--- config.mk ---
export PLATFORM = ihp-sg13g2
export DESIGN_NAME = hpm_unit
export DESIGN_NICKNAME = d
export VERILOG_FILES = /design/src/rtl/hpm_pkg.sv /design/src/rtl/hpm_ctr.sv /design/src/rtl/hpm_unit.sv
export SDC_FILE = /design/constraint.sdc
export NUM_CORES = 1
export LEC_CHECK = 0
export ABC_AREA = 1
export BUFFER_PORTS_ARGS = -buffer_cell sg13g2_buf_2
export CORE_MARGIN = 30
export CORE_UTILIZATION = 38
export CTS_CLUSTER_SIZE = 8
export DETAILED_ROUTE_END_ITERATION = 8
export PLACE_DENSITY = 0.6
export REMOVE_ABC_BUFFERS = 1
export SETUP_SLACK_MARGIN = 0.4
export SYNTH_ARGS = -nofsm -noshare
export SYNTH_HDL_FRONTEND = slang
export SYNTH_SLANG_ARGS = --single-unit
--- constraint.sdc ---
create_clock -name clk_free -period 5.35 [get_ports clk_free]
set_input_delay 0.2675 -clock clk_free [delete_from_list [all_inputs] [get_ports clk_free]]
set_output_delay 0.2675 -clock clk_free [all_outputs]
set_load 0.1 [all_outputs]
--- src/rtl/hpm_pkg.sv ---
// Shared constants, event-register layout and address helper for the HPM unit.
package hpm_pkg;

   localparam int unsigned HPM_FIRST = 3;

   localparam logic [1:0] PRV_U = 2'd0;
   localparam logic [1:0] PRV_S = 2'd1;
   localparam logic [1:0] PRV_M = 2'd3;

   // Group bases: the counter index lives in addr[4:0].
   localparam logic [11:0] CSR_MCOUNTINHIBIT = 12'h320;
   localparam logic [11:0] MHPMEVENT_BASE    = 12'h320;
   localparam logic [11:0] MHPMEVENTH_BASE   = 12'h720;
   localparam logic [11:0] MHPMCOUNTER_BASE  = 12'hB00;
   localparam logic [11:0] MHPMCOUNTERH_BASE = 12'hB80;
   localparam logic [11:0] HPMCOUNTER_BASE   = 12'hC00;
   localparam logic [11:0] HPMCOUNTERH_BASE  = 12'hC80;

   localparam int unsigned EVT_SEL_W = 8;
   localparam int unsigned EVT_UINH  = 60;
   localparam int unsigned EVT_SINH  = 61;
   localparam int unsigned EVT_MINH  = 62;
   localparam int unsigned EVT_OF    = 63;

   typedef struct packed {
      logic        of;
      logic        minh;
      logic        sinh;
      logic        uinh;
      logic [51:0] rsvd;
      logic [7:0]  sel;
   } hpm_evt_t;

   function automatic logic is_hpm_addr(input logic [11:0] addr);
      logic [11:0] base;
      base = {addr[11:5], 5'd0};
      if (addr == CSR_MCOUNTINHIBIT) return 1'b1;
      if (addr[4:0] < 5'(HPM_FIRST)) return 1'b0;
      return (base == MHPMEVENT_BASE)   || (base == MHPMEVENTH_BASE)   ||
             (base == MHPMCOUNTER_BASE) || (base == MHPMCOUNTERH_BASE) ||
             (base == HPMCOUNTER_BASE)  || (base == HPMCOUNTERH_BASE);
   endfunction

endpackage

--- src/rtl/hpm_ctr.sv ---
// One programmable event counter with its mhpmevent register: filtering,
// CSR write priority over increment, and sticky overflow.
module hpm_ctr
   import hpm_pkg::*;
#(
   parameter int unsigned NUM_EVT = 16,
   parameter int unsigned CNT_W   = 64
) (
   input  logic               clk,
   input  logic               rst,
   input  logic               rv32,
   input  logic [1:0]         prv,
   input  logic [NUM_EVT-1:0] evt,
   input  logic               inhibit,
   input  logic               wr_evt,
   input  logic               wr_evth,
   input  logic               wr_cnt,
   input  logic               wr_cnth,
   input  logic [63:0]        wdata,
   output hpm_evt_t           evt_cfg,
   output logic [CNT_W-1:0]   cnt
);

   logic [CNT_W-1:0] cnt_q, cnt_d;
   logic [7:0]       sel_q, sel_d;
   logic             uinh_q, uinh_d, sinh_q, sinh_d, minh_q, minh_d, of_q, of_d;
   logic             hit, mode_inh, inc, wrap;

   // sel=0 and sel>NUM_EVT match no event line.
   always_comb begin
      hit = 1'b0;
      for (int e = 0; e < int'(NUM_EVT); e++) begin
         if (int'(sel_q) == e + 1) hit = evt[e];
      end
   end

   always_comb begin
      case (prv)
         PRV_U:   mode_inh = uinh_q;
         PRV_S:   mode_inh = sinh_q;
         default: mode_inh = minh_q;
      endcase
   end

   assign inc  = hit && !inhibit && !mode_inh && !wr_cnt && !wr_cnth;
   assign wrap = inc && (cnt_q == '1);

   always_comb begin
      cnt_d  = cnt_q;
      sel_d  = sel_q;
      uinh_d = uinh_q;
      sinh_d = sinh_q;
      minh_d = minh_q;
      of_d   = of_q | wrap;
      if (wr_cnt) begin
         if (rv32) cnt_d[31:0] = wdata[31:0];
         else      cnt_d       = wdata[CNT_W-1:0];
      end else if (wr_cnth) begin
         cnt_d[CNT_W-1:32] = wdata[CNT_W-33:0];
      end else if (inc) begin
         cnt_d = cnt_q + CNT_W'(1);
      end
      // A written OF value overrides an overflow in the same cycle.
      if (wr_evt) begin
         sel_d = wdata[EVT_SEL_W-1:0];
         if (!rv32) {of_d, minh_d, sinh_d, uinh_d} = wdata[EVT_OF:EVT_UINH];
      end
      if (wr_evth) {of_d, minh_d, sinh_d, uinh_d} = wdata[EVT_OF-32:EVT_UINH-32];
   end

   always_ff @(posedge clk) begin
      if (rst) begin
         cnt_q  <= '0;
         sel_q  <= '0;
         uinh_q <= 1'b0;
         sinh_q <= 1'b0;
         minh_q <= 1'b0;
         of_q   <= 1'b0;
      end else begin
         cnt_q  <= cnt_d;
         sel_q  <= sel_d;
         uinh_q <= uinh_d;
         sinh_q <= sinh_d;
         minh_q <= minh_d;
         of_q   <= of_d;
      end
   end

   always_comb begin
      evt_cfg      = '0;
      evt_cfg.of   = of_q;
      evt_cfg.minh = minh_q;
      evt_cfg.sinh = sinh_q;
      evt_cfg.uinh = uinh_q;
      evt_cfg.sel  = sel_q;
   end

   assign cnt = cnt_q;

endmodule

--- src/rtl/hpm_unit.sv ---
// Programmable HPM counters beside the base PMU: owns mcountinhibit, the HPM
// CSR read mux, access legality and the overflow interrupt.
module hpm_unit
   import hpm_pkg::*;
#(
   parameter int unsigned NUM_HPM = 4,
   parameter int unsigned NUM_EVT = 16,
   parameter int unsigned CNT_W   = 64
) (
   input  logic               clk_free,
   input  logic               rst,
   input  logic               rv32,
   input  logic [1:0]         prv,
   input  logic [NUM_EVT-1:0] evt,
   input  logic [31:0]        mcounteren,
   input  logic [31:0]        scounteren,
   input  logic               csr_rd_chk,
   input  logic               csr_wr_chk,
   input  logic               csr_wr,
   input  logic [11:0]        csr_waddr,
   input  logic [11:0]        csr_raddr,
   input  logic [63:0]        csr_wdata,
   output logic [63:0]        csr_rdata,
   output logic               csr_ill,
   output logic               inh_cy,
   output logic               inh_ir,
   output logic               ovf_irq
);

   localparam logic [31:0] INH_MASK = 32'h5 | (((32'h1 << NUM_HPM) - 32'h1) << HPM_FIRST);

   logic [31:0]        inh_q;
   logic [CNT_W-1:0]   cnt     [NUM_HPM];
   hpm_evt_t           evt_cfg [NUM_HPM];
   logic [NUM_HPM-1:0] of_vec;

   always_ff @(posedge clk_free) begin
      if (rst) inh_q <= '0;
      else if (csr_wr && csr_waddr == CSR_MCOUNTINHIBIT) inh_q <= csr_wdata[31:0] & INH_MASK;
   end

   for (genvar i = 0; i < NUM_HPM; i++) begin : g_ctr
      localparam logic [11:0] IDX = 12'(HPM_FIRST + i);
      hpm_ctr #(
         .NUM_EVT (NUM_EVT),
         .CNT_W   (CNT_W)
      ) u_ctr (
         .clk     (clk_free),
         .rst     (rst),
         .rv32    (rv32),
         .prv     (prv),
         .evt     (evt),
         .inhibit (inh_q[HPM_FIRST+i]),
         .wr_evt  (csr_wr && csr_waddr == (MHPMEVENT_BASE | IDX)),
         .wr_evth (csr_wr && rv32 && csr_waddr == (MHPMEVENTH_BASE | IDX)),
         .wr_cnt  (csr_wr && csr_waddr == (MHPMCOUNTER_BASE | IDX)),
         .wr_cnth (csr_wr && rv32 && csr_waddr == (MHPMCOUNTERH_BASE | IDX)),
         .wdata   (csr_wdata),
         .evt_cfg (evt_cfg[i]),
         .cnt     (cnt[i])
      );
      assign of_vec[i] = evt_cfg[i].of;
   end

   // Unimplemented indices fall through to zero.
   always_comb begin
      logic [11:0] rbase;
      rbase     = {csr_raddr[11:5], 5'd0};
      csr_rdata = '0;
      if (csr_raddr == CSR_MCOUNTINHIBIT) csr_rdata = {32'd0, inh_q};
      for (int i = 0; i < int'(NUM_HPM); i++) begin
         if (int'(csr_raddr[4:0]) == int'(HPM_FIRST) + i) begin
            if (rbase == MHPMEVENT_BASE)  csr_rdata = evt_cfg[i];
            if (rbase == MHPMEVENTH_BASE) csr_rdata = {32'd0, evt_cfg[i][63:32]};
            if (rbase == MHPMCOUNTER_BASE || rbase == HPMCOUNTER_BASE)
               csr_rdata = 64'(cnt[i]);
            if (rbase == MHPMCOUNTERH_BASE || rbase == HPMCOUNTERH_BASE)
               csr_rdata = 64'(cnt[i] >> 32);
         end
      end
   end

   always_comb begin
      logic [11:0] wbase;
      logic        hi, usr;
      wbase   = {csr_waddr[11:5], 5'd0};
      hi      = (wbase == MHPMEVENTH_BASE) || (wbase == MHPMCOUNTERH_BASE) ||
                (wbase == HPMCOUNTERH_BASE);
      usr     = (wbase == HPMCOUNTER_BASE) || (wbase == HPMCOUNTERH_BASE);
      csr_ill = 1'b0;
      if ((csr_rd_chk || csr_wr_chk) && is_hpm_addr(csr_waddr)) begin
         if (hi && !rv32) csr_ill = 1'b1;
         if (usr) begin
            if (csr_wr_chk) csr_ill = 1'b1;
            if (prv != PRV_M && !mcounteren[csr_waddr[4:0]]) csr_ill = 1'b1;
            if (prv == PRV_U && !scounteren[csr_waddr[4:0]]) csr_ill = 1'b1;
         end else if (prv != PRV_M) begin
            csr_ill = 1'b1;
         end
      end
   end

   assign inh_cy  = inh_q[0];
   assign inh_ir  = inh_q[2];
   assign ovf_irq = |of_vec;

endmodule

Yosys cells after proc, flatten, opt, wreduce, memory -nomap -nowiden
Index checks and enable logic that the tools add are counted.
Widths: inputs -> output; s select.

operators by class
  $add $sub $neg = 4
  multipliers = 0
  div/mod/pow operators = 0
  $lt $le $gt $ge = 2
  eq/ne operators = 116
  shifts and indexed selects = 0
  multiplexer cells = 163
  bitwise logic cells = 4
  reductions and logical operators = 98

operators with widths
  operator               count
  $mux 64                28
  $mux 32                9
  $add 64x1->64 const B  4
  $eq 64x64->1 const B   4
  $eq 8x5->1 const B     32
  $eq 8x4->1 const B     16
  $mux 1                 119
  $eq 12x12->1 const B   8
  $eq 12x10->1 const B   6
  $eq 8x3->1 const B     8
  $eq 7x7->1 const B     8
  $eq 12x11->1 const B   4
  $logic_and 1x1->1      42
  $eq 8x2->1 const B     4
  $eq 8x6->1 const B     4
  $reduce_and 2->1       12
  $logic_not 1->1        19
  $ne 2x1->1 const B     8
  $reduce_bool 2->1      8
  $eq 5x4->1 const B     3
  $eq 7x5->1 const B     2
  $eq 7x6->1 const B     2
  $reduce_bool 3->1      4
  $logic_or 1x1->1       11
  other kinds (11)       22

storage, ports and cells
  register bits = 310
  bits in latches = 0
  bits in writable memories = 0
  memory bits (read-only) = 0
  input port bits = 176
  output and inout bits = 68
  word-level logic and storage cells = 416
  memories = 0

Depth between registers and ports, before layout
Gate-level depths: netlist of run 1.

  depth in word-level cells = 26
  depth in mapped cells = 32
  mapped depth without buffers = 27

By module
A second synthesis of run 1 with hierarchy kept.

unflattened totals
  cells, all modules = 4,485
  area, all modules = 52,261.3 µm²

by module, submodules not included
  module    times used  cells each  area each (µm²)  sequential area each (µm²)
  hpm_ctr   4           835         10,346.8         3,723.1
  hpm_unit  1           1,145       10,873.9         293.9

Least setup slack after synthesis of run 1
No wires, ideal clock.

  path kind = register to register
  start = register g_ctr[3].u_ctr.cnt_q[1]
  end = register g_ctr[3].u_ctr.cnt_q[61]
  setup time = 124 ps
  data arrival time = 2,714 ps
  required time = 5,226 ps
  path slack = 2,512 ps
  cell stages (with the launch flop) = 33
  path buffers = 5
  clock period less this slack = 2,838 ps
  path through = dfrbpq_1 buf_8 nand3_1 buf_4 nor2b_2 nand3_1 nor2b_2 nand2_2 nor2b_2 buf_8 nand4_1 buf_4 nor2b_2 nand2_2 nor2_2 nand2_2 nor2_2 nand2_2 nor2_2 nand4_1 nor2_2 nand3_1 buf_4 nor2b_2 nand2_2 nor2_2 nand3b_1 nor2b_2 xnor2_1 nand2_2 nand2_2 nand2_2 a21oi_2

on the way
  cells in the longest elaborated chain, start to end = 4

RTL lines
  what                    RTL line       text
  from (decl)             hpm_ctr.sv:24  logic [CNT_W-1:0] cnt_q, cnt_d;
  from (signal assigned)  hpm_ctr.sv:80  cnt_q <= cnt_d;
  $add 64x1->64           hpm_ctr.sv:61  cnt_d = cnt_q + CNT_W'(1);
  $mux 64                 hpm_ctr.sv:60  end else if (inc) begin
  $mux 32                 hpm_ctr.sv:58  end else if (wr_cnth) begin
  $mux 64                 hpm_ctr.sv:55  if (wr_cnt) begin

No other way between the ends. The select of a mux whose other input is x is not followed.
A chain may end at the register's enable or synchronous reset.

Final worst setup path of run 1
  start = register g_ctr[0].u_ctr.cnt_q[1]
  end = register g_ctr[0].u_ctr.cnt_q[63]

on the way
  cells in the longest elaborated chain, start to end = 4

RTL lines
  what                    RTL line
  from (decl)             hpm_ctr.sv:24
  from (signal assigned)  hpm_ctr.sv:80
  $add 64x1->64           hpm_ctr.sv:61
  $mux 64                 hpm_ctr.sv:60
  $mux 32                 hpm_ctr.sv:58
  $mux 64                 hpm_ctr.sv:55

No other way between the ends. The select of a mux whose other input is x is not followed.

==> results.md, run 1 <==
- Hpwl dp: 128000 µm
- Final ANT Viol Nets: 0
- Post-layout util: 42.3%
- Clk pwr share: 38.7%
- Post-DR wirelength/cell: 36.4 µm
- Cell taking the most area after synthesis: dfrbpq_1
- XOR/XNOR Fraction of Synth Area: 4.22%
- Main synth FF type: dfrbpq_1
- Mapped Area: 46400 µm²
- Reg power frac: 57.2%
- Pins Over Slew Limit: 0
- Worst setup endpoint: g_ctr[0].u_ctr.cnt[63]
- Combinational power share: 4.1%
- Flop2flop setup slack: 1010 ps
- Final-report hold violation count: 0
- Final Skew: 8.10 ps
- Switch Pwr: 949 µW
- Avg Vias per Cell: 6.68
- Vias: 28.7k
- Critical path class: flip-flop to flip-flop
- Clk sinks: 310
- Worst skew pair latency: 290 ps
- Critical path fanouts, max: 8
- Die H: 409 µm
- Top Ports: 244
- Sw frac: 17.3%
- CTS buffer count: 48
- CORE AREA: 121000 µm²
- Starting Density: 38.2%
- Simple-Gate Fraction of Synth Area: 25.8%
- Gr usage total: 11.8%
- R2R Path Start: g_ctr[0].u_ctr.cnt[1]
- First-pass GRT wire length: 221000 µm
- Compound-Gate Fraction of Synth Area: 24.6%
- Gate Count Post-Synth: 3906
- Fmax: 0.231 GHz
- Crit start category: flip-flop
- Final Power: 5.49 mW
- Number of instances resized during post-cts repair: 0
- Period utilization: 81.0%
- Placer Congestion: 0.532
- Sequential-to-total area share from yosys stat: 32.7%
- Final Routed Wirelength: 156000 µm
- Post-route DRC: 0
- FP Rows: 92
- # hold bufs at CTS: 0
- Die Width: 409 µm
- Layout cell share with drive strength beyond 1: 8.40%
- Nets@finish: 4476
- CP Launch Point: g_ctr[0].u_ctr.cnt[1]
- Diode count: 0
- Cell leakage power: 4490 nW
- Pre-CTS WS: 1180 ps
- Setup-failing EPs final: 0
- Number of H-tree levels: 3
- Hold Path Class: input port to flip-flop
- Clock slew at reported path FFs: 30 ps
- Largest net degree at the start of global routing: 9
- RSZ-0062 raised after global routing: false
- Crit Reg-Reg Endpoint: g_ctr[0].u_ctr.cnt[63]
- Total global routing overflow: 0
- Final worst setup slack: 1010 ps
- Avg Inst Size Synth: 11.9 µm²
- Max VDD drop: 0.00500 V
- Max cap viols: 0
- Post-synth top area share: 32.7%
- Power per cell area: 107 nW/µm²
- DR pass1 iterations: 5
- FF-to-FF path depth: 21
- Worst slew pin tran: 828 ps
- Initial detailed-routing violation count: 2365
- Slew margin rel.: 67.0%
- # Taps: 0
- Max-fanout violation count: 0
- CP Data Arrival Time: 4500 ps
- Combinational family with the most area after synthesis: simple AND/OR/NAND/NOR gates
- Worst path required time: 5510 ps
- Yosys Warn Count: 1
- Area grow syn2layout: 10.7%
- Status: finished, final reports clean
- I/O Buffers: 243
- CTS tree: done
- WHS: 227 ps
- Die area: 168000 µm²
- Internal power: 4.53 mW
- Vias in the first global route: 26.9k
- Fin crit period: 4340 ps
- Top cells by area, synth: dfrbpq_1 (33%), a21oi_1 (11%), nand2_1 (9.3%), buf_1 (7.4%), a22oi_1 (6.4%)
- Yosys reg bits: 310
- Mux cell area share after synthesis: 0%
- Initial antenna violation count: 0
- Setup Buffers After CTS: 0
- Worst Setup End Kind: flip-flop
- Longest Clk Path Bufs: 3
- Synth unique cells: 34
- CTS root buf: buf_16
-- logic make-up (layout without fill, tap and decap cells) --
| kind of cell | after synthesis | count (layout) |
|---|---|---|
| other | 1 | 310 |
| xor gates and xnor gates | 135 | 135 |
| DFF | 310 | 310 |
| and+or+nand+nor | 1415 | 1415 |
| AOI/OAI and AO/OA | 1173 | 1173 |
| buffers and inverters | 872 | 957 |
-- cell usage in the layout (no fill, tap or decap), types with 215 or more instances in the layout --
cell and count:
buf_1 297, o21ai_1 276, a21oi_1 566, nor2_1 243
nand3_1 215, dfrbpq_1 310, tiehi 310, a22oi_1 272
inv_1 365, nand2_1 596, buf_2 244
-- worst max-delay path: stages, from the launching register on --
cell      delay [ps]
dfrbpq_1         230
nand3_1          190
nor2b_2          130
nand4_1          240
nor3_2           260
nand4_1          300
nor3_2           130
nand4_1          260
nor3_2           200
nand4_1          300
nor3_2           230
nand3_1          320
nor3_1           140
buf_1            280
nand3_1          180
nor3_1           400
nand2_1          120
nand2_1           50
nand3_1           70
nand2_1           50
nand2_1           50
a21oi_1           70
-- flip-flops by register name, summed over array words and instances (netlist names) --
register	flops
g_ctr.u_ctr.sinh_q	4
g_ctr.u_ctr.cnt	256
g_ctr.u_ctr.of_q	4
g_ctr.u_ctr.uinh_q	4
g_ctr.u_ctr.sel_q	32
g_ctr.u_ctr.minh_q	4
inh_q	6
-- cell type report --
cell class	instances	area (µm²)
Multi-Input combinational cell	2723	25300
Inverter	366	1990
Clock inverter	1	7.26
Tie cell	310	2250
Fill cell	7970	70000
Clock buffer	49	2220
Sequential cell	310	15200
Timing Repair Buffer	541	4370
-- cells in the mapped netlist (27+ instances only) --
cell,instances
inv_1,365
a21oi_1,566
xnor2_1,86
nor2_1,243
nor4_1,27
o21ai_1,276
nand3_1,215
a22oi_1,272
a21o_1,29
buf_1,470
dfrbpq_1,310
nand2_1,596
a221oi_1,29
nand4_1,77
xor2_1,49
nand2b_1,28
nor3_1,72
-- worst min-delay path by stage --
stage / cells past startpoint / endpoint / slack (ps) / from
final: 2 / g_ctr[2].u_ctr.cnt[10] / 230 / rst
after global routing: 2 / g_ctr[2].u_ctr.cnt[10] / 140 / rst
after CTS: 2 / g_ctr[2].u_ctr.cnt[10] / 150 / rst
after detailed placement: 2 / g_ctr[3].u_ctr.sel_q[1] / 290 / g_ctr[3].u_ctr.sel_q[1]
after global placement: 2 / g_ctr[3].u_ctr.sel_q[1] / 280 / g_ctr[3].u_ctr.sel_q[1]
after floorplan: 2 / inh_q[5] / 280 / inh_q[5]
-- metrics by stage --
step / instances / setup TNS (ps) / area (µm²)
6_report: 4300 / 0 / 51300
5_1_grt: 4300 / 0 / 51300
4_1_cts: 4300 / 0 / 51300
3_5_place_dp: 4250 / 0 / 49100
3_3_place_gp: 4250 / 0 / 49100
2_1_floorplan: 3709 / -8720 / 44700
-- power groups by stage --
stage,Sequential (mW),Clock [mW],Combinational [mW]
after floorplan,3.17,0,0.0669
after global placement,3.17,0,0.219
after detailed placement,3.17,0,0.219
after CTS,3.14,2.11,0.220
after global routing,3.14,2.20,0.247
final,3.14,2.12,0.226
-- routing by layer --
layer / vias up / GRT usage (%) / wire length, µm / share of wire [%]
Metal5: - / 0.0813 / 607 / 0.39
Metal1: 13800 / - / - / -
Metal3: 1355 / 19.7 / 71700 / 46
Metal4: 40 / 0.586 / 11300 / 7.2
Metal2: 13500 / 27.7 / 72900 / 47
No activity file was read; power rests on OpenSTA's default activity.
==> run 2: changes to the inputs <==
--- a/config.mk
+++ b/config.mk
@@ -5,7 +5,7 @@
 export SDC_FILE = /design/constraint.sdc
 export NUM_CORES = 1
 export LEC_CHECK = 0
-export ABC_AREA = 1
+export ABC_AREA = 0
 export BUFFER_PORTS_ARGS = -buffer_cell sg13g2_buf_2
 export CORE_MARGIN = 30
 export CORE_UTILIZATION = 38
==> constraint.sdc (replaced) <==
create_clock -name clk_free -period 4 [get_ports clk_free]
set_input_delay 0.2 -clock clk_free [delete_from_list [all_inputs] [get_ports clk_free]]
set_output_delay 0.2 -clock clk_free [all_outputs]
set_load 0.1 [all_outputs]
==> run 2 against run 1 <==
Against the previous run: setup slack improved by 150 ps; worst hold slack got worse by 91 ps; largest cell class unchanged; clock-buffer cell count did not move; sequential share of layout area decreased by 0.74 points; first-iteration DRC count is 27% higher; sequential power is 34% higher; register-to-register slack better by 150 ps; non-clock buffer count is 63 higher; critical path type unchanged; routed wire length increased by 14%.
==> results.md, run 2 <==
- CTS root buf: buf_16 (unchanged)
- Fmax: 0.353 GHz (was 0.231 GHz)
- Final Non-Filler Cells: 4096 (was 4300)
- Worst-path cell chain: and3_2 > and4_1 > nand4_1 > nor4_1 > buf_1 > buf_1 > a21oi_1 > o21ai_1 > o21ai_1 (was nand3_1 > nor2b_2 > nand4_1 > nor3_2 > nand4_1 > nor3_2 > nand4_1 > nor3_2 > nand4_1 > nor3_2 > nand3_1 > nor3_1 > buf_1 > nand3_1 > nor3_1 > nand2_1 > nand2_1 > nand3_1 > nand2_1 > nand2_1 > a21oi_1)
- Period utilization: 70.8% (was 81.0%)
- Top Ports: 244 (unchanged)
- DR top layer: Metal5 (unchanged)
- Yosys reg bits: 310 (unchanged)
- Cell leakage power: 4810 nW (was 4490 nW)
- Critical path class: flip-flop to flip-flop (unchanged)
- Final worst setup slack: 1170 ps (was 1010 ps)
- Final Skew: 8.36 ps (was 8.10 ps)
- CP max-delay cell: nor4_1 (was nor3_1)
- Avg Inst Size Synth: 12.9 µm² (was 11.9 µm²)
- # hold bufs at CTS: 0 (unchanged)
- Starting Density: 38.4% (was 38.2%)
- Fillers: 8211 (was 7970)
- Diode count: 0 (unchanged)
- Placer Congestion: 0.586 (was 0.532)
- Max-fanout violation count: 0 (unchanged)
- Post-DR wirelength/cell: 43.4 µm (was 36.4 µm)
- Hpwl dp: 144000 µm (was 128000 µm)
- Top cells by area, synth: dfrbpq_1 (31%), a22oi_1 (7.6%), a21oi_1 (6.6%), buf_1 (6.4%), o21ai_1 (6.0%) (was dfrbpq_1 (33%), a21oi_1 (11%), nand2_1 (9.3%), buf_1 (7.4%), a22oi_1 (6.4%))
- Avg Vias per Cell: 7.47 (was 6.68)
- CP max stage delay: 810 ps (was 400 ps)
- Status: finished, final reports clean (unchanged)
- Mapped Area: 48900 µm² (was 46400 µm²)
- Worst skew pair latency: 290 ps (about the same)
- Clk sinks: 310 (unchanged)
- Total global routing overflow: 0 (unchanged)
- Layout cell share with drive strength beyond 1: 8.35% (was 8.40%)
- Initial detailed-routing violation count: 3001 (was 2365)
- Synth cell count leaders: buf_1 (431), a21oi_1 (354), a22oi_1 (342) (was nand2_1 (596), a21oi_1 (566), buf_1 (470))
- Setup Buffers After CTS: 0 (unchanged)
- CTS buffer count: 48 (unchanged)
- DR pass1 iterations: 5 (unchanged)
- Die H: 419 µm (was 409 µm)
- Post-route DRC: 0 (unchanged)
- Top Family by Delay on Critical Path: simple AND/OR/NAND/NOR gates (unchanged)
- Final ANT Viol Nets: 0 (unchanged)
- R2R Path Start: g_ctr[2].u_ctr.cnt[1] (was g_ctr[0].u_ctr.cnt[1])
- Largest net degree at the start of global routing: 9 (unchanged)
- Metal4 WL: 16600 µm (was 11300 µm)
- Levels on crit path: 9 (was 21)
- Critical path fanouts, max: 8 (unchanged)
- Synth unique cells: 37 (was 34)
- Pins Over Slew Limit: 0 (unchanged)
- Crit start category: flip-flop (unchanged)
- Fin crit period: 2830 ps (was 4340 ps)
- Number of instances resized during post-cts repair: 0 (unchanged)
- Number of H-tree levels: 3 (unchanged)
- CP Launch Point: g_ctr[2].u_ctr.cnt[1] (was g_ctr[0].u_ctr.cnt[1])
- Longest Clk Path Bufs: 3 (unchanged)
- Gr usage total: 12.7% (was 11.8%)
- I/O Buffers: 243 (unchanged)
- Pre-CTS WS: 1160 ps (was 1180 ps)
- Most common cell after layout, fill and taps aside: a21oi_1 (was nand2_1)
- Yosys Warn Count: 1 (unchanged)
- Crit Reg-Reg Endpoint: g_ctr[2].u_ctr.cnt[52] (was g_ctr[0].u_ctr.cnt[63])
- CTS tree: done (unchanged)
- Slew margin rel.: 49.1% (was 67.0%)
- Area grow syn2layout: 7.80% (was 10.7%)
- Initial antenna violation count: 0 (unchanged)
- Placed cells: 4046 (was 4250)
- Count leader, synth: buf_1 (was nand2_1)
- Post-synth top area share: 31.1% (was 32.7%)
- Die area: 175000 µm² (was 168000 µm²)
- Power per cell area: 141 nW/µm² (was 107 nW/µm²)
- FF-to-FF path depth: 9 (was 21)
- FP Rows: 94 (was 92)
- Main synth FF type: dfrbpq_1 (unchanged)
- Hold Startpoint: rst (unchanged)
- Max VDD drop: 0.00731 V (was 0.00500 V)
- Worst slew pin tran: 1280 ps (was 828 ps)
- Setup-failing EPs final: 0 (unchanged)
- Gate Count Post-Synth: 3791 (was 3906)
- Commonest cells after routing, fill and taps aside: a21oi_1 (354), buf_1 (353), a22oi_1 (342) (was nand2_1 (596), a21oi_1 (566), inv_1 (365))
- Final Routed Wirelength: 178000 µm (was 156000 µm)
- Flop2flop setup slack: 1170 ps (was 1010 ps)
- Worst setup endpoint: g_ctr[2].u_ctr.cnt[52] (was g_ctr[0].u_ctr.cnt[63])
- Clock slew at reported path FFs: 20 ps (was 30 ps)
- First-pass GRT wire length: 246000 µm (was 221000 µm)
- Worst path required time: 4160 ps (was 5510 ps)
- Cell taking the most area after synthesis: dfrbpq_1 (unchanged)
- Hold Path Class: input port to flip-flop (unchanged)
- Final-report hold violation count: 0 (unchanged)
- WL Metal3: 83900 µm (was 71700 µm)
- Worst Setup End Kind: flip-flop (unchanged)
- # Taps: 0 (unchanged)
- Largest register FFs: 256 (unchanged)
- CP bufs+invs: 2 (was 1)
- Metal2 Wirelength: 76100 µm (was 72900 µm)
- Nets@finish: 4272 (was 4476)
- Vias in the first global route: 28.2k (was 26.9k)
- Vias: 30.6k (was 28.7k)
- Sequential-to-total area share from yosys stat: 31.1% (was 32.7%)
- Die Width: 419 µm (was 409 µm)
- Max cap viols: 0 (unchanged)
- RSZ-0062 raised after global routing: false (unchanged)
- CP Data Arrival Time: 2990 ps (was 4500 ps)
- CORE AREA: 127000 µm² (was 121000 µm²)
[run 2: cell count changes after synthesis, sizes merged, moves of 47 or more]
cell,previous run,this run
and2,23,147
inv,366,117
a21o,29,93
a221oi,29,97
and3,19,66
nand3,215,142
buf,506,658
nor2,252,188
xnor2,86,36
nand2,616,307
a22oi,272,342
a21oi,567,355
[run 2: where the power goes]
group	internal, mW	switching [mW]	total (mW)
combinational	0.105	0.262	0.367
sequential	4.20	0.000789	4.20
clock	1.79	1.05	2.84
[run 2: per-layer routing]
layer,track usage (%),up-vias
Metal3,21.7,1970
Metal5,0.104,-
Metal1,-,14000
Metal4,1.33,117
Metal2,28.2,14500
[run 2: worst min path at each step]
| stage | endpoint | slack, ps | cells after the start |
|---|---|---|---|
| after floorplan | g_ctr[0].u_ctr.cnt[0] | 250 | 1 |
| after global placement | g_ctr[1].u_ctr.sel_q[3] | 290 | 2 |
| after detailed placement | g_ctr[1].u_ctr.sel_q[3] | 300 | 2 |
| after CTS | g_ctr[3].u_ctr.sel_q[7] | 80 | 3 |
| after global routing | g_ctr[0].u_ctr.sel_q[7] | 90 | 3 |
| final | g_ctr[3].u_ctr.minh_q | 140 | 2 |
[run 2: layout make-up]
| cell class | instances | area (µm²) | share of cell area [%] |
|---|---|---|---|
| tie | 310 | 2250 | 4.27 |
| sequential | 310 | 15200 | 28.8 |
| clock inverter | 1 | 7.26 | 0.0138 |
| multi-input combinational | 2705 | 27500 | 52.2 |
| clock buffer | 49 | 2220 | 4.22 |
| inverter | 117 | 637 | 1.21 |
| timing repair buffer | 604 | 4850 | 9.21 |
[run 2: per-stage QoR]
stage | total power, mW | hold WS [ps] | setup TNS [ps] | cell area, µm² | utilization, %
3_3_place_gp | 4.59 | 292 | 0 | 50400 | 39.6
5_1_grt | 7.53 | 89.6 | 0 | 52700 | 41.4
4_1_cts | 7.37 | 76.4 | 0 | 52700 | 41.4
2_1_floorplan | 4.35 | 253 | -1430 | 45600 | -
3_5_place_dp | 4.59 | 297 | 0 | 50400 | 39.6
6_report | 7.41 | 136 | 0 | 52700 | 41.4
[run 2: cells by family (layout without fill, tap and decap cells)]
| family | Yosys count | in the layout | share of synthesized area [%] |
|---|---|---|---|
| AND/OR/NAND/NOR | 1397 | 1397 | 26.5 |
| AO/OA/AOI/OAI | 1209 | 1209 | 25.5 |
| buffers and inverters | 775 | 771 | 12.6 |
| flip-flops | 310 | 310 | 31.1 |
| multiplexers | 60 | 60 | 3.17 |
| XOR/XNOR | 39 | 39 | 1.16 |
| other | 1 | 310 | 0.0149 |
